File: config.mk
export PLATFORM = ihp-sg13g2
export DESIGN_NAME = present_encrypt_ctrl
export DESIGN_NICKNAME = d
export VERILOG_FILES = /design/src/rtl/present_encrypt_ctrl.sv
export SDC_FILE = /design/constraint.sdc
export NUM_CORES = 1
export LEC_CHECK = 0
export ABC_CLOCK_PERIOD_IN_PS = 5900
export BUFFER_PORTS_ARGS = -buffer_cell sg13g2_buf_2
export CAP_MARGIN = 20
export CORE_AREA = 24 24 217 220
export DETAILED_ROUTE_END_ITERATION = 8
export DIE_AREA = 0 0 241 244
export GPL_ROUTABILITY_DRIVEN = 0
export PLACE_DENSITY = 0.8
export REMOVE_ABC_BUFFERS = 1
export SKIP_CTS_REPAIR_TIMING = 1
export SYNTH_ARGS = -nofsm -noshare
export SYNTH_HDL_FRONTEND = slang
export SYNTH_SLANG_ARGS = --single-unit
File: constraint.sdc
create_clock -name clk -period 5.9 [get_ports clk]
set_input_delay 0.59 -clock clk [delete_from_list [all_inputs] [get_ports clk]]
set_output_delay 0.59 -clock clk [all_outputs]
set_load 0.005 [all_outputs]
File: src/rtl/present_encrypt_ctrl.sv
`default_nettype none
// ============================================================================
// present_encrypt_ctrl : handshake front/back end and RPA trigger for PRESENT-80
// Rev 1.0
// ============================================================================
module present_encrypt_ctrl #(
    parameter int TIMEOUT = 48,
    parameter int CNT_W   = 16
) (
    input  logic             clk,
    input  logic             rst,
    input  logic             in_valid,
    output logic             in_ready,
    input  logic [63:0]      in_pt,
    input  logic [79:0]      in_key,
    output logic             out_valid,
    input  logic             out_ready,
    output logic [63:0]      out_ct,
    output logic [63:0]      core_idat,
    output logic [79:0]      core_key,
    output logic             core_load,
    input  logic [63:0]      core_odat,
    input  logic             core_done,
    output logic             trigger,
    output logic             err,
    output logic [CNT_W-1:0] enc_count
);

    localparam int              WD_W    = $clog2(TIMEOUT + 1);
    localparam logic [WD_W-1:0] WD_LAST = WD_W'(TIMEOUT - 1);

    localparam logic [2:0] S_IDLE    = 3'd0;
    localparam logic [2:0] S_LOAD    = 3'd1;
    localparam logic [2:0] S_RUN     = 3'd2;
    localparam logic [2:0] S_CAPTURE = 3'd3;
    localparam logic [2:0] S_OUT     = 3'd4;

    logic [2:0]      state;
    logic [2:0]      next_state;
    logic [WD_W-1:0] wd_cnt;
    logic            accept;
    logic            timeout;

    assign accept  = in_valid && in_ready;
    assign timeout = (state == S_RUN) && (wd_cnt == WD_LAST);

    always_ff @(posedge clk or posedge rst) begin
        if (rst) begin
            state <= S_IDLE;
        end else begin
            state <= next_state;
        end
    end

    // core_done is only meaningful in RUN; its free-running re-pulses elsewhere are ignored
    always_comb begin
        next_state = state;
        case (state)
            S_IDLE:    if (in_valid) next_state = S_LOAD;
            S_LOAD:    next_state = S_RUN;
            S_RUN: begin
                if (core_done)    next_state = S_CAPTURE;
                else if (timeout) next_state = S_IDLE;
            end
            S_CAPTURE: next_state = S_OUT;
            S_OUT:     if (out_ready) next_state = S_IDLE;
            default:   next_state = S_IDLE;
        endcase
    end

    always_comb begin
        in_ready  = 1'b0;
        out_valid = 1'b0;
        core_load = 1'b0;
        trigger   = 1'b0;
        case (state)
            S_IDLE:    in_ready  = 1'b1;
            S_LOAD: begin
                core_load = 1'b1;
                trigger   = 1'b1;
            end
            S_RUN:     trigger   = 1'b1;
            S_CAPTURE: trigger   = 1'b1;
            S_OUT:     out_valid = 1'b1;
            default:   in_ready  = 1'b0;
        endcase
    end

    always_ff @(posedge clk or posedge rst) begin
        if (rst) begin
            core_idat <= '0;
            core_key  <= '0;
            out_ct    <= '0;
            wd_cnt    <= '0;
            err       <= 1'b0;
            enc_count <= '0;
        end else begin
            if (accept) begin
                core_idat <= in_pt;
                core_key  <= in_key;
            end
            if (state == S_LOAD) begin
                wd_cnt <= '0;
            end else if (state == S_RUN) begin
                wd_cnt <= wd_cnt + WD_W'(1);
            end
            if (timeout && !core_done) begin
                err <= 1'b1;
            end
            // the core updates its output on the edge ending its done cycle
            if (state == S_CAPTURE) begin
                out_ct <= core_odat;
            end
            if ((state == S_OUT) && out_ready) begin
                enc_count <= enc_count + CNT_W'(1);
            end
        end
    end

endmodule
`default_nettype wire

File: ihp-sg13g2_excerpts/config.mk
# Some lines of ihp-sg13g2/config.mk
# The design's config.mk overrides what is set with ?=.
export DONT_USE_CELLS += \
sg13g2_lgcp_1 \
sg13g2_sighold \
sg13g2_slgcp_1 \
sg13g2_dfrbp_2
export CORE_MARGIN ?= 17.5
export PLACE_DENSITY ?= 0.65
export MIN_ROUTING_LAYER    ?= Metal2
export MAX_ROUTING_LAYER    ?= Metal5
File: ihp-sg13g2_excerpts/tech.lef
# Some lines of ihp-sg13g2/lef/sg13g2_tech.lef
LAYER Metal1
  TYPE ROUTING ;
  DIRECTION HORIZONTAL ;
  PITCH 0.42 ;
  WIDTH 0.16 ;
END Metal1
LAYER Metal2
  TYPE ROUTING ;
  DIRECTION VERTICAL ;
  PITCH 0.48 ;
  WIDTH 0.20 ;
END Metal2
LAYER Metal3
  TYPE ROUTING ;
  DIRECTION HORIZONTAL ;
  PITCH 0.42 ;
  WIDTH 0.20 ;
END Metal3
LAYER Metal4
  TYPE ROUTING ;
  DIRECTION VERTICAL ;
  PITCH 0.48 ;
  WIDTH 0.20 ;
END Metal4
LAYER Metal5
  TYPE ROUTING ;
  DIRECTION HORIZONTAL ;
  PITCH 0.42 ;
  WIDTH 0.20 ;
END Metal5
# Some lines of ihp-sg13g2/lef/sg13g2_stdcell.lef
SITE CoreSite
  CLASS CORE ;
  SIZE 0.48 BY 3.78 ;
END CoreSite
File: ihp-sg13g2_excerpts/setRC.tcl
# Some lines of ihp-sg13g2/setRC.tcl
# Resistance in kohm and capacitance in pF, per um of wire. Final timing uses extracted values instead.
set_layer_rc -layer Metal2 -resistance 2.53519E-03 -capacitance 1.69121E-04
set_layer_rc -layer Metal3 -resistance 1.54329E-03 -capacitance 1.82832E-04
set_layer_rc -layer Metal4 -resistance 6.31424E-04 -capacitance 1.66454E-04
set_layer_rc -layer Metal5 -resistance 6.84051E-04 -capacitance 8.57431E-05
set_wire_rc -signal -resistance 2.07259E-03 -capacitance 1.73072E-04
set_wire_rc -clock -resistance 2.48603E-03 -capacitance 1.44812E-04
File: ihp-sg13g2_excerpts/cells.lib
/* An excerpt, not the whole library; the values are those that the flow read. Cells: for some kinds
   of gate, the type with the most total area after synthesis of the first run. Some cells of the
   worst setup path after synthesis of the first run are included. Some of that path's arcs have
   their delay table, with only the index points near the path's slews and loads. Where several
   tables fit an arc's edges, the slowest sets its delay; tables that set no delay on this path are
   left out. Other cells, attributes and tables are omitted. */
/* ihp-sg13g2/lib/sg13g2_stdcell_typ_1p20V_25C.lib */
library (sg13g2_stdcell_typ_1p20V_25C) {
  delay_model : table_lookup;
  capacitive_load_unit (1,pf);
  leakage_power_unit : "1pW";
  time_unit : "1ns";
  voltage_unit : "1V";
  nom_temperature : 25;
  nom_voltage : 1.2;
  operating_conditions (sg13g2_stdcell_typ_1p20V_25C) {
    process : 1;
    temperature : 25;
    voltage : 1.2;
  }
  lu_table_template (TIMING_DELAY_7x7ds1) {
    variable_1 : input_net_transition;
    variable_2 : total_output_net_capacitance;
  }
  cell (sg13g2_buf_2) {
    area : 9.072;
    cell_leakage_power : 181.545;
    pin (X) {
      direction : "output";
      function : "A";
      timing () {
        related_pin : "A";
        timing_sense : positive_unate;
        timing_type : combinational;
        cell_fall (TIMING_DELAY_7x7ds1) {
          index_1 ("0.0186, 0.0966, 0.174");
          index_2 ("0.001, 0.0468");
          values ( \
            "0.0610477, 0.122568", \
            "0.0973287, 0.160149", \
            "0.121182, 0.185907" \
          );
        }
      }
    }
    pin (A) {
      direction : "input";
      capacitance : 0.00261926;
      rise_capacitance : 0.002663;
      fall_capacitance : 0.00257552;
    }
  }
  cell (sg13g2_dfrbpq_1) {
    area : 48.9888;
    cell_leakage_power : 510.516;
    pin (Q) {
      direction : "output";
      function : "IQ";
    }
    pin (CLK) {
      direction : "input";
      capacitance : 0.00276968;
      rise_capacitance : 0.00296935;
      fall_capacitance : 0.00253673;
    }
    pin (D) {
      direction : "input";
      capacitance : 0.00141962;
      rise_capacitance : 0.00140953;
      fall_capacitance : 0.00142972;
    }
    pin (RESET_B) {
      direction : "input";
      capacitance : 0.00508666;
      rise_capacitance : 0.00509659;
      fall_capacitance : 0.00507838;
    }
    ff (IQ,IQN) {
      clear : "RESET_B'";
      clocked_on : "CLK";
      next_state : "D";
    }
  }
  cell (sg13g2_mux2_1) {
    area : 18.144;
    cell_leakage_power : 246.339;
    pin (X) {
      direction : "output";
      function : "(!S*A0)+(S*A1)";
    }
    pin (A0) {
      direction : "input";
      capacitance : 0.00278055;
      rise_capacitance : 0.00282301;
      fall_capacitance : 0.00273808;
    }
    pin (A1) {
      direction : "input";
      capacitance : 0.00288461;
      rise_capacitance : 0.0029269;
      fall_capacitance : 0.00284232;
    }
    pin (S) {
      direction : "input";
      capacitance : 0.00505031;
      rise_capacitance : 0.00509659;
      fall_capacitance : 0.00500403;
    }
  }
  cell (sg13g2_nand2_1) {
    area : 7.2576;
    cell_leakage_power : 81.2456;
    pin (Y) {
      direction : "output";
      function : "!(A*B)";
    }
    pin (A) {
      direction : "input";
      capacitance : 0.00288593;
      rise_capacitance : 0.00292764;
      fall_capacitance : 0.00284422;
    }
    pin (B) {
      direction : "input";
      capacitance : 0.00297812;
      rise_capacitance : 0.00309603;
      fall_capacitance : 0.0028602;
    }
  }
  cell (sg13g2_nand4_1) {
    area : 10.8864;
    pin (Y) {
      direction : "output";
      function : "!(A*B*C*D)";
      timing () {
        related_pin : "D";
        timing_sense : negative_unate;
        timing_type : combinational;
        cell_fall (TIMING_DELAY_7x7ds1) {
          index_1 ("0.0186, 0.0966, 0.174");
          index_2 ("0.001, 0.0234");
          values ( \
            "0.0829563, 0.26089", \
            "0.108794, 0.289985", \
            "0.1265, 0.313436" \
          );
        }
      }
    }
    pin (A) {
      direction : "input";
      capacitance : 0.00287103;
      rise_capacitance : 0.00290247;
      fall_capacitance : 0.00283958;
    }
    pin (B) {
      direction : "input";
      capacitance : 0.00301034;
      rise_capacitance : 0.00310698;
      fall_capacitance : 0.00291369;
    }
    pin (C) {
      direction : "input";
      capacitance : 0.00302907;
      rise_capacitance : 0.00313842;
      fall_capacitance : 0.00291972;
    }
    pin (D) {
      direction : "input";
      capacitance : 0.00299934;
      rise_capacitance : 0.00312127;
      fall_capacitance : 0.00287742;
    }
  }
  cell (sg13g2_nor3_1) {
    area : 9.072;
    pin (Y) {
      direction : "output";
      function : "!(A+B+C)";
      timing () {
        related_pin : "C";
        timing_sense : negative_unate;
        timing_type : combinational;
        cell_rise (TIMING_DELAY_7x7ds1) {
          index_1 ("0.0186, 0.0966");
          index_2 ("0.001, 0.0234");
          values ( \
            "0.05497, 0.255903", \
            "0.079928, 0.28532" \
          );
        }
      }
    }
    pin (A) {
      direction : "input";
      capacitance : 0.00301098;
      rise_capacitance : 0.00297013;
      fall_capacitance : 0.00305182;
    }
    pin (B) {
      direction : "input";
      capacitance : 0.00302226;
      rise_capacitance : 0.00301265;
      fall_capacitance : 0.00303188;
    }
    pin (C) {
      direction : "input";
      capacitance : 0.00289876;
      rise_capacitance : 0.00297618;
      fall_capacitance : 0.00282134;
    }
  }
  cell (sg13g2_or4_1) {
    area : 14.5152;
    pin (X) {
      direction : "output";
      function : "(A+B+C+D)";
      timing () {
        related_pin : "C";
        timing_sense : positive_unate;
        timing_type : combinational;
        cell_fall (TIMING_DELAY_7x7ds1) {
          index_1 ("0.0966, 0.174");
          index_2 ("0.001, 0.0234");
          values ( \
            "0.191865, 0.279143", \
            "0.213231, 0.301363" \
          );
        }
      }
    }
    pin (A) {
      direction : "input";
      capacitance : 0.00258785;
      rise_capacitance : 0.00260102;
      fall_capacitance : 0.00257468;
    }
    pin (B) {
      direction : "input";
      capacitance : 0.00249715;
      rise_capacitance : 0.00253225;
      fall_capacitance : 0.00246206;
    }
    pin (C) {
      direction : "input";
      capacitance : 0.00246439;
      rise_capacitance : 0.00251537;
      fall_capacitance : 0.00241342;
    }
    pin (D) {
      direction : "input";
      capacitance : 0.00238229;
      rise_capacitance : 0.00248657;
      fall_capacitance : 0.00227801;
    }
  }
  cell (sg13g2_xnor2_1) {
    area : 14.5152;
    cell_leakage_power : 194.767;
    pin (Y) {
      direction : "output";
      function : "!(A^B)";
    }
    pin (A) {
      direction : "input";
      capacitance : 0.00562179;
      rise_capacitance : 0.00565498;
      fall_capacitance : 0.0055886;
    }
    pin (B) {
      direction : "input";
      capacitance : 0.00508831;
      rise_capacitance : 0.00510961;
      fall_capacitance : 0.00506701;
    }
  }
  cell (sg13g2_xor2_1) {
    area : 14.5152;
    pin (X) {
      direction : "output";
      function : "(A^B)";
      timing () {
        related_pin : "B";
        timing_sense : positive_unate;
        timing_type : combinational;
        when : "!A";
        cell_rise (TIMING_DELAY_7x7ds1) {
          index_1 ("0.0186, 0.0966, 0.174");
          index_2 ("0.001, 0.0234");
          values ( \
            "0.0748588, 0.203347", \
            "0.106176, 0.236836", \
            "0.127468, 0.258204" \
          );
        }
      }
    }
    pin (A) {
      direction : "input";
      capacitance : 0.00574527;
      rise_capacitance : 0.00581365;
      fall_capacitance : 0.00567688;
    }
    pin (B) {
      direction : "input";
      capacitance : 0.00513561;
      rise_capacitance : 0.00521677;
      fall_capacitance : 0.00505445;
    }
  }
}
# Yosys cells after proc, flatten, opt, wreduce, memory -nomap -nowiden

Cells that the tools add are included.

Flip-flop bits (word level): 234
Latch bits: 0
Bits in writable memories: 0
Bits in read-only memories: 0
Memories kept: 0

Add/sub/neg operators: 2
$mul: 0
Divide/modulo/power cells: 0
$lt $le $gt $ge: 0
Eq/ne operators: 8
Shift-type cells: 0
Multiplexer cells: 11
Bitwise logic cells: 0
Reductions and logical operators: 9

Operators by type and width:

| operator                                       | count |
|---|---|
| adder 16 x 1 -> 16 bit (second input constant) | 1 |
| one-hot mux 3 bit (5 select lines)             | 1 |
| 2-to-1 mux 3 bit                               | 4 |
| 2-to-1 mux 6 bit                               | 2 |
| adder 6 x 1 -> 6 bit (second input constant)   | 1 |
| == test 3 x 2 -> 1 bit (second input constant) | 2 |
| == test 6 bit (second input constant)          | 1 |
| logical AND 1 bit                              | 4 |
| 2-to-1 mux 1 bit                               | 4 |
| inequality test 2 bit (second input constant)  | 2 |
| == test 3 x 1 -> 1 bit (second input constant) | 1 |
| == test 3 bit (second input constant)          | 1 |
| zero test 3 bit                                | 1 |
| inequality test 3 bit (second input constant)  | 1 |
| AND reduction 3 bit                            | 1 |
| OR reduction 3 bit                             | 1 |
| nonzero test 2 bit                             | 1 |
| zero test 1 bit                                | 1 |

# Logic depth before layout (Yosys ltp)

Gate-level depths: netlist of the first run.

Depth after elaboration: 5
Depth in mapped cells: 6

# Worst setup path after synthesis of the first run

OpenSTA, ideal clock, no wires.

Path type: input to register
Start point: input port out_ready
End point: register enc_count[13]
Arrival: 1.275 ns
Data required time: 5.777 ns
Setup slack: 4.502 ns
Stages: 5
Buffers on the path: 1
Cell sequence: nand4_1 -> or4_1 -> buf_2 -> nor3_1 -> xor2_1

Cells in the longest elaborated chain, start to end: 1

RTL lines:

| item                 | RTL line | RTL |
|---|---|---|
| from (decl)          | 17       | `input logic out_ready,` |
| logical AND 1 bit    | 114      | `if ((state == S_OUT) && out_ready) begin` |
| to (signal assigned) | 115      | `enc_count <= enc_count + CNT_W'(1);` |
| to (decl)            | 26       | `output logic [CNT_W-1:0] enc_count` |

No other way between the ends.
A chain may end at the register's enable or synchronous reset.

# Cells and area after synthesis of the first run, for the excerpt's cell types

Cells by type:

| cell             | count | area (um^2) |
|---|---|---|
| dfrbpq_1         | 234   | 11463.4 |
| mux2_1           | 210   | 3810.2 |
| xnor2_1          | 15    | 217.7 |
| buf_2            | 16    | 145.2 |
| nand2_1          | 10    | 72.6 |
| nor3_1           | 7     | 63.5 |
| nand4_1          | 4     | 43.5 |
| xor2_1           | 3     | 43.5 |
| or4_1            | 1     | 14.5 |
| other types (18) | 64    | 602.3 |
| total            | 564   | 16476.5 |

# Cell delays on the worst setup path before layout of the first run

OpenSTA, ideal clock, no wires.

Path type: input to register
Arrival at the input port: 0.5900 ns

Arc by arc:

| cell    | arc    | edges        | input slew (ns) | fanout | output load (pF) | arc delay (ns) |
|---|---|---|---|---|---|---|
| nand4_1 | D -> Y | rise -> fall | 0.0000          | 3      | 0.0111           | 0.1566 |
| or4_1   | C -> X | fall -> fall | 0.1607          | 1      | 0.0026           | 0.2158 |
| buf_2   | A -> X | fall -> fall | 0.0421          | 5      | 0.0189           | 0.0962 |
| nor3_1  | C -> Y | fall -> rise | 0.0422          | 1      | 0.0052           | 0.1006 |
| xor2_1  | B -> X | rise -> rise | 0.1233          | 1      | 0.0014           | 0.1159 |

Arrival: 1.2750 ns
Data required time: 5.7767 ns
Setup slack: 4.5016 ns

==> out/qor.txt, run 1 <==
outcome = complete, no violations
worst flop-to-flop path endpoint = core_key[75]
routed length on Metal3 = 19.0 mm
Distinct cells, synth = 27
clock skew = 0.00672 ns
max-fanout violation count = 0
slowest cell delay on critical path = 0.24 ns
dpl hpwl = 34.2 mm
DRC = 0
GRT Overall Usage = 8.85%
Max-Cap Viols = 0
Via Count = 6204
Startpoint Class = input pin
share of cells above drive strength 1 = 44.5%
Mapped Cells = 564
crit-path cells = buf_2 > inv_1 > buf_1 > buf_1 > buf_1 > buf_1 > buf_1 > buf_1 > buf_1
Static Leak = 1130 nW
worst path required time = 6.01 ns
# diodes = 0
fillers = 1722
PortBufs = 441
die height = 244 µm
crit share post-route = 37.0%
WP data arrival = 2.29 ns
Yosys reg bits = 234
drt initial violations = 287
Area contributors post-synth = dfrbpq_1 70%, mux2_1 23%, xnor2_1 1.3%
most frequent cells in the layout = 441 x buf_2, 234 x dfrbpq_1, 210 x mux2_1
max frequency = 458 MHz
reg2reg start = state[0]
Final Hold Vio Count = 0
FP Rows = 51
setup total negative slack = 0 ns
Root Driver = buf_8
Total Wirelength = 40.8 mm
grt total ovfl = 0
pre-CTS setup slack = 3.40 ns
Reg2Reg Setup Slack = 4.03 ns
First-pass DRT Iterations = 4
area of the die = 0.0588 mm²
Critical Path Sink Type = async pin
I/O pin count = 442
core area = 0.0372 mm²
worst vdd ir = 0.00300 V
Worst path slowest cell = buf_1
tap cells = 0
total clock sinks = 234
die width = 241 µm
drt wl/cell = 37.5 µm
CTS Buf Count = 39
top-area cell type share of the netlist area = 69.6%
pwr/cell area = 285 mW/mm²
clk slew on worst S/H paths = 0.02 ns
Worst Setup EP = core_idat[8]
yosys warns = 1
Nets = 1301
sequential area share after synthesis = 69.6%
CP startpoint = rst
P&R area growth vs syn = 36.1%
Worst Tran Pin Value = 0.311 ns
relative slew slack = 87.6%
Hold Path Class = flop to flop
CTS tree = done
kind of critical path = input pin to async pin
largest net degree at the start of global routing = 9
Initial Utilization = 44.3%
Period minus WS final = 2.18 ns
leading cell type in the layout, fill and taps excluded = buf_2
Synth Area per Inst = 29.2 µm²
Clock Tree Buf Depth = 3
cell taking the most area after synthesis = dfrbpq_1
DR vias/cell = 5.70
multi-input logic area = 0.00467 mm²
H-tree depth = 3
post-route ant nets = 0
r2r worst-path depth = 8
Top cell by count, worst path = buf_1
max-slew violation count = 0
mapped cell area = 0.0165 mm²
Setup violations, final = 0
crit-path max FO = 8
vias in the first global route = 7028
RSZ-0062 raised after global routing = false
worst-skew pair later-pin latency = 0.29 ns
post-route setup slack = 3.72 ns
initial antenna violation count = 0
ys flop type = dfrbpq_1
DRT Metal2 WL = 21.4 mm
Seq. cell area = 0.0115 mm²
DR WL Metal4 = 396 µm
first-pass GRT wire length = 57.4 mm
## worst min path at each step
| stage | startpoint | to | slack [ns] | depth (start not counted) |
|---|---|---|---|---|
| 2_1_floorplan | enc_count[15] | enc_count[15] | 0.26 | 1 |
| 3_3_place_gp | enc_count[15] | enc_count[15] | 0.28 | 1 |
| 3_5_place_dp | enc_count[15] | enc_count[15] | 0.28 | 1 |
| 4_1_cts | enc_count[15] | enc_count[15] | 0.29 | 1 |
| 5_1_grt | enc_count[15] | enc_count[15] | 0.30 | 1 |
| 6_report | enc_count[15] | enc_count[15] | 0.29 | 1 |
## sequential cells by signal, summed over array words and instances (netlist names)
signal,count
wd_cnt,6
enc_count,16
state,3
core_idat,64
err,1
out_ct,64
core_key,80
## Yosys cell counts, drive strengths merged (2+ instances only)
master  count
nand2b      2
and3        2
xnor2      15
nand2      10
nor4        2
nand3       5
xor2        3
a22oi       2
buf        31
a21oi       3
inv         8
nand4       4
mux2      210
and2        5
nor2        9
dfrbpq    234
o21ai       6
nor3        7
## layer usage
layer   global-route usage (%)  part of all wire [%]  vias up
Metal5                       0                     0        -
Metal1                       -                     -     3220
Metal3                    14.7                    47       47
Metal4                  0.0675                  0.97        0
Metal2                    21.4                    53     2937
## stage by stage
step	utilization [%]	instances	power, mW	area [µm²]	hold slack, ns
finish	60.3	1089	6.39	22400	0.288
global route	60.3	1089	6.65	22400	0.300
CTS	60.3	1089	6.43	22400	0.286
detailed placement	55.7	1047	5.04	20700	0.280
global placement	55.7	1047	5.00	20700	0.280
floorplan	-	533	4.54	16200	0.264
## cells by family (layout without fill, tap and decap cells)
kind of cell | after synthesis | after routing | synth area share (%)
multiplexers | 210 | 210 | 23.1
AND/OR/NAND/NOR | 51 | 51 | 2.93
AO/OA/AOI/OAI | 12 | 12 | 0.704
flip-flops | 234 | 234 | 69.6
XOR/XNOR | 18 | 18 | 1.59
buffers and inverters | 39 | 564 | 2.08
## critical path: cells and delay by family
kind	cells	cell delay, ns
buffers and inverters	9	1.70
## report_power, final
part           internal [mW]  switching, mW
clock network          0.923          0.455
registers               3.17          0.253
logic                  0.964          0.625
## layout make-up
class | instances | area share (%)
clock buffer | 42 | 7.62
inverter | 8 | 0.194
multi-input combinational | 291 | 20.8
sequential | 234 | 51.1
timing repair buffer | 514 | 20.2
Note: power is estimated with default switching activity, not from simulation.
==> run 2: changes to the inputs <==
--- a/config.mk
+++ b/config.mk
@@ -5,12 +5,12 @@
 export SDC_FILE = /design/constraint.sdc
 export NUM_CORES = 1
 export LEC_CHECK = 0
-export ABC_CLOCK_PERIOD_IN_PS = 5900
+export ABC_CLOCK_PERIOD_IN_PS = 1800
 export BUFFER_PORTS_ARGS = -buffer_cell sg13g2_buf_2
 export CAP_MARGIN = 20
-export CORE_AREA = 24 24 217 220
+export CORE_AREA = 24 24 221 224
 export DETAILED_ROUTE_END_ITERATION = 8
-export DIE_AREA = 0 0 241 244
+export DIE_AREA = 0 0 245 248
 export GPL_ROUTABILITY_DRIVEN = 0
 export PLACE_DENSITY = 0.8
 export REMOVE_ABC_BUFFERS = 1
==> constraint.sdc (replaced) <==
create_clock -name clk -period 1.8 [get_ports clk]
set_input_delay 0.18 -clock clk [delete_from_list [all_inputs] [get_ports clk]]
set_output_delay 0.18 -clock clk [all_outputs]
set_load 0.005 [all_outputs]
==> run 2 against run 1 <==
Compared with the run above: sequential power rose to 3.3 times the previous value; final cell count is 1.5% higher; clock power grew to 3.3 times the previous value; utilization shrank 1.9 points; wire length up 2.4%; setup slack worse by 3.3 ns; register-to-register slack got worse by 3.6 ns; critical endpoint is now core_load.
==> out/qor.txt, run 2 (synthesis gave the netlist of run 1 again) <==
outcome = complete, no violations
Worst Tran Pin Value = 0.306 ns (-0.00422 ns)
total clock sinks = 234 (unchanged)
Largest Register = core_key
crit-path max FO = 7 (-1)
cell-internal power = 16.6 mW (+230%)
worst flop-to-flop path endpoint = core_key[12]
Endpoint, Worst Hold = state[2]
Clock Tree Buf Depth = 3 (unchanged)
Final Util = 58.4% (-1.9 points)
Clock power frac = 21.5% (about the same)
kind of critical path = flop to output port
crit share post-route = 74.6%
core area = 0.0387 mm² (+4.0%)
PortBufs = 441 (unchanged)
worst path required time = 1.62 ns (-4.39 ns)
Static Leak = 1220 nW (+7.8%)
RSZ-0062 raised after global routing = false
First-pass DRT Iterations = 4 (unchanged)
I/O pin count = 442 (unchanged)
Via Count = 6244 (+0.64%)
area of the die = 0.0608 mm² (+3.3%)
combinational share of power = 25.0% (about the same)
relative slew slack = 87.8% (+0.17 points)
Period minus WS final = 1.34 ns
largest net degree at the start of global routing = 9 (unchanged)
drt initial violations = 250 (-13%)
Final Hold Vio Count = 0 (unchanged)
Sw Share = 21.0% (+0.11 points)
CTS tree = done
Cell Count, Final, Fillers Out = 1105 (+1.5%)
worst-skew pair later-pin latency = 0.28 ns (about the same)
Root Driver = buf_8
FP Rows = 52 (+2.0%)
worst vdd ir = 0.0116 V (+290%)
leading cell type in the layout, fill and taps excluded = buf_2
Psw = 4.40 mW (+230%)
Placed Cells incl. Taps = 1063 (+1.5%)
clk slew on worst S/H paths = 0.02 ns (about the same)
max reg flops = 80 (unchanged)
vias in the first global route = 7175 (+2.1%)
Reg2Reg Setup Slack = 0.47 ns (-3.56 ns)
max-slew violation count = 0 (unchanged)
post-route ant nets = 0 (unchanged)
dpl hpwl = 34.6 mm (+1.1%)
pre-CTS setup slack = 0.438 ns (-2.96 ns)
tap cells = 0 (unchanged)
r2r worst-path depth = 6 (-2)
DR vias/cell = 5.65 (-0.81%)
pwr/cell area = 930 mW/mm² (+230%)
Startpoint Class = flop
max frequency = 744 MHz
fillers = 1830 (+6.3%)
max-fanout violation count = 0 (unchanged)
most frequent cells in the layout = 447 x buf_2, 234 x dfrbpq_1, 210 x mux2_1
initial antenna violation count = 0 (unchanged)
DRC = 0 (unchanged)
drt wl/cell = 37.8 µm (+0.91%)
Hold Path Class = input pin to flop
Nets = 1317 (+1.2%)
P&R area growth vs syn = 37.1%
biggest regs = core_key x80, core_idat x64, out_ct x64
Max-Cap Viols = 0 (unchanged)
part of the power in registers = 53.5% (about the same)
die width = 245 µm (+1.7%)
Setup violations, final = 0 (unchanged)
H-tree depth = 3 (unchanged)
die height = 248 µm (+1.6%)
post-route setup slack = 0.457 ns (-3.26 ns)
GRT Overall Usage = 8.78% (-0.076 points)
Total Wirelength = 41.8 mm (+2.4%)
Initial Utilization = 42.6% (-1.7 points)
reg2reg start = state[0]
share of cells above drive strength 1 = 44.8% (+0.26 points)
first-pass GRT wire length = 59.7 mm (+4.0%)
WP data arrival = 1.16 ns (-1.13 ns)
# diodes = 0 (unchanged)
CTS Buf Count = 39 (unchanged)
Hold Crit Depth = 2 (+1)
grt total ovfl = 0 (unchanged)
min-delay src = out_ready
clock skew = 0.00472 ns (-0.00200 ns)
Power Total = 21.0 mW (+230%)
Critical Path Sink Type = output port
run 2: how the worst max path moves through the flow:
stage | cells past startpoint | slack, ns | end | startpoint
after detailed placement | 6 | 0.44 | core_key[27] | state[0]
after global placement | 6 | 0.46 | core_idat[20] | state[0]
after global routing | 6 | 0.33 | core_idat[34] | state[0]
after CTS | 4 | 0.41 | core_load | state[0]
after floorplan | 1 | -2.55 | core_idat[0] | rst
final | 4 | 0.46 | core_load | state[0]
run 2: power groups by stage:
stage               registers (mW)  clock network [mW]  logic (mW)
floorplan                     11.2                   0        3.04
global placement              11.2                   0        5.17
detailed placement            11.3                   0        5.26
CTS                           11.3                4.56        5.30
global route                  11.5                4.74        5.64
finish                        11.2                4.52        5.25
run 2: per-layer routing:
layer	vias up	wire length, µm	track usage [%]
Metal5	-	1	0
Metal4	2	177	0
Metal3	32	19700	15.1
Metal2	2953	21900	20.6
Metal1	3257	-	-
run 2: metrics by stage:
stage | TNS, ns | cell area, µm² | hold slack, ns
finish | 0 | 22600 | 0.0627
global route | 0 | 22600 | 0.0421
CTS | 0 | 22600 | 0.0349
detailed placement | 0 | 20900 | 0.273
global placement | 0 | 20900 | 0.267
floorplan | -988.41 | 16200 | 0.261
run 2: final cells by class:
class,instances,area [µm²],share of cell area [%]
Sequential cell,234,11500,50.7
Inverter,8,43.5,0.193
Clock buffer,42,1710,7.57
Timing Repair Buffer,530,4700,20.8
Multi-Input combinational cell,291,4670,20.7
run 2: critical path, cell delays in order (launching register included):
cell,delay [ns]
dfrbpq_1,0.23
buf_1,0.16
inv_1,0.05
nor3_1,0.27
buf_2,0.17
==> run 3: changes to the inputs <==
--- a/config.mk
+++ b/config.mk
@@ -5,12 +5,12 @@
 export SDC_FILE = /design/constraint.sdc
 export NUM_CORES = 1
 export LEC_CHECK = 0
-export ABC_CLOCK_PERIOD_IN_PS = 1800
+export ABC_CLOCK_PERIOD_IN_PS = 1400
 export BUFFER_PORTS_ARGS = -buffer_cell sg13g2_buf_2
 export CAP_MARGIN = 20
-export CORE_AREA = 24 24 221 224
+export CORE_AREA = 24 24 217 220
 export DETAILED_ROUTE_END_ITERATION = 8
-export DIE_AREA = 0 0 245 248
+export DIE_AREA = 0 0 241 244
 export GPL_ROUTABILITY_DRIVEN = 0
 export PLACE_DENSITY = 0.8
 export REMOVE_ABC_BUFFERS = 1
==> constraint.sdc (replaced) <==
create_clock -name clk -period 1.4 [get_ports clk]
set_input_delay 0.14 -clock clk [delete_from_list [all_inputs] [get_ports clk]]
set_output_delay 0.14 -clock clk [all_outputs]
set_load 0.005 [all_outputs]
==> run 3 against run 2 <==
Compared with the run above: sequential power rose by 29%; final cell count increased by 0.27%; wire length shrank 0.48%; die area fell by 3.2%; count of clock-buffer cells in the layout did not move; design area up 0.39%; first-iteration DRC count up 6.0%; combinational power up 30%; via count decreased by 0.99%; register-to-register slack got worse by 0.31 ns; highest routed layer is now Metal4; utilization is 2.6 points higher; worst hold slack got worse by 0.023 ns.
==> out/qor.txt, run 3 (synthesis gave the netlist of run 1 again) <==
Critical Path Sink Type = flop
outcome = complete, no violations
DR WL Metal4 = 485 µm (+170%)
DR vias/cell = 5.58 (-1.3%)
RSZ-0062 raised after global routing = false
leading cell type in the layout, fill and taps excluded = buf_2
WP data arrival = 1.40 ns (+0.24 ns)
first-pass GRT wire length = 58.1 mm (-2.5%)
max frequency = 806 MHz
die width = 241 µm (-1.6%)
crit share post-route = 88.6%
Period minus WS final = 1.24 ns
Via Count = 6182 (-0.99%)
share of cells above drive strength 1 = 46.0% (+1.2 points)
worst-skew pair later-pin latency = 0.29 ns (about the same)
worst vdd ir = 0.0127 V (+9.2%)
DRT Metal2 WL = 21.8 mm (-0.78%)
grt total ovfl = 0 (unchanged)
GRT Overall Usage = 9.03% (+0.25 points)
initial antenna violation count = 0 (unchanged)
# diodes = 0 (unchanged)
I/O pin count = 442 (unchanged)
routed length on Metal3 = 19.4 mm (-1.7%)
clock skew = 0.00667 ns (+0.00194 ns)
area of the die = 0.0588 mm² (-3.2%)
clk slew on worst S/H paths = 0.03 ns (about the same)
kind of critical path = flop to flop
tap cells = 0 (unchanged)
Power Total = 27.1 mW (+29%)
Setup violations, final = 0 (unchanged)
Clock Tree Buf Depth = 3 (unchanged)
Startpoint Class = flop
CTS tree = done
Max-Cap Viols = 0 (unchanged)
relative slew slack = 86.2% (-1.5 points)
post-route ant nets = 0 (unchanged)
worst path required time = 1.56 ns (-0.06 ns)
vias in the first global route = 7046 (-1.8%)
Placed Cells incl. Taps = 1066 (+0.28%)
largest net degree at the start of global routing = 9 (unchanged)
drt wl/cell = 37.6 µm (-0.75%)
P&R area growth vs syn = 37.7%
Hold Path Class = input pin to flop
Static Leak = 1120 nW (-8.3%)
dpl hpwl = 34.8 mm (+0.56%)
Largest Register = core_key
crit-path max FO = 8 (+1)
First-pass DRT Iterations = 4 (unchanged)
biggest regs = core_key x80, core_idat x64, out_ct x64
H-tree depth = 3 (unchanged)
max reg flops = 80 (unchanged)
core area = 0.0372 mm² (-3.8%)
FP Rows = 51 (-1.9%)
total clock sinks = 234 (unchanged)
max-slew violation count = 0 (unchanged)
most frequent cells in the layout = 458 x buf_2, 234 x dfrbpq_1, 210 x mux2_1
PortBufs = 441 (unchanged)
Initial Utilization = 44.3% (+1.7 points)
DRC = 0 (unchanged)
pwr/cell area = 1190 mW/mm² (+28%)
Final Hold Vio Count = 0 (unchanged)
drt initial violations = 265 (+6.0%)
max-fanout violation count = 0 (unchanged)
Worst Tran Pin Value = 0.345 ns (+0.0388 ns)
Cell Count, Final, Fillers Out = 1108 (+0.27%)
Root Driver = buf_8
Total Wirelength = 41.6 mm (-0.48%)
CTS Buf Count = 39 (unchanged)
fillers = 1740 (-4.9%)
die height = 244 µm (-1.6%)
Nets = 1320 (+0.23%)
run 3: changes by cell type in the layout (fill, tap and decap cells not counted), sizes merged:
cell / previous run / this run
buf: 572 / 575
run 3: path summary, 6_finish.rpt:
path                                from            end  slack (ns)  cells after the start
max                             state[0]  core_idat[58]        0.16                      6
min                         core_odat[3]      out_ct[3]        0.04                      2
max reg2reg                     state[0]  core_idat[58]        0.16                      6
min reg2reg                enc_count[15]  enc_count[15]        0.28                      1
max in group asynchronous            rst  core_idat[47]        0.74                      5
min in group asynchronous            rst   core_key[46]        0.19                      3
run 3: metrics by stage:
step | hold slack [ns] | TNS, ns | worst slack (ns) | utilization (%) | area, µm²
floorplan | 0.221 | -1156.25 | -2.91 | - | 16200
global placement | 0.275 | 0 | 0.186 | 56.4 | 21000
detailed placement | 0.273 | 0 | 0.161 | 56.4 | 21000
CTS | 0.0123 | 0 | 0.144 | 61.0 | 22700
global route | 0.00567 | 0 | 0.0368 | 61.0 | 22700
finish | 0.0400 | 0 | 0.159 | 61.0 | 22700
run 3: final cells by class:
type / count / area (µm²) / share of cell area (%)
timing repair buffer: 533 / 4790 / 21.1
sequential: 234 / 11500 / 50.5
multi-input combinational: 291 / 4670 / 20.6
clock buffer: 42 / 1710 / 7.54
inverter: 8 / 43.5 / 0.192
run 3: layer usage:
layer / GRT usage (%) / part of all wire [%] / vias up
Metal2: 21.5 / 52 / 2867
Metal3: 15.1 / 47 / 51
Metal4: 0.158 / 1.2 / 0
Metal5: 0 / 0 / -
Metal1: - / - / 3264
run 3: critical path, cell delays in order, from the launching register on:
cell and delay [ns]:
dfrbpq_1 0.22, nor3_1 0.16, nand2_1 0.13, buf_8 0.12, buf_4 0.10, buf_1 0.19, mux2_1 0.19
run 3: where the power goes:
| group | internal [mW] | total (mW) | switching [mW] |
|---|---|---|---|
| Combinational | 4.18 | 6.81 | 2.64 |
| Clock | 3.89 | 5.83 | 1.94 |
| Sequential | 13.4 | 14.4 | 1.08 |
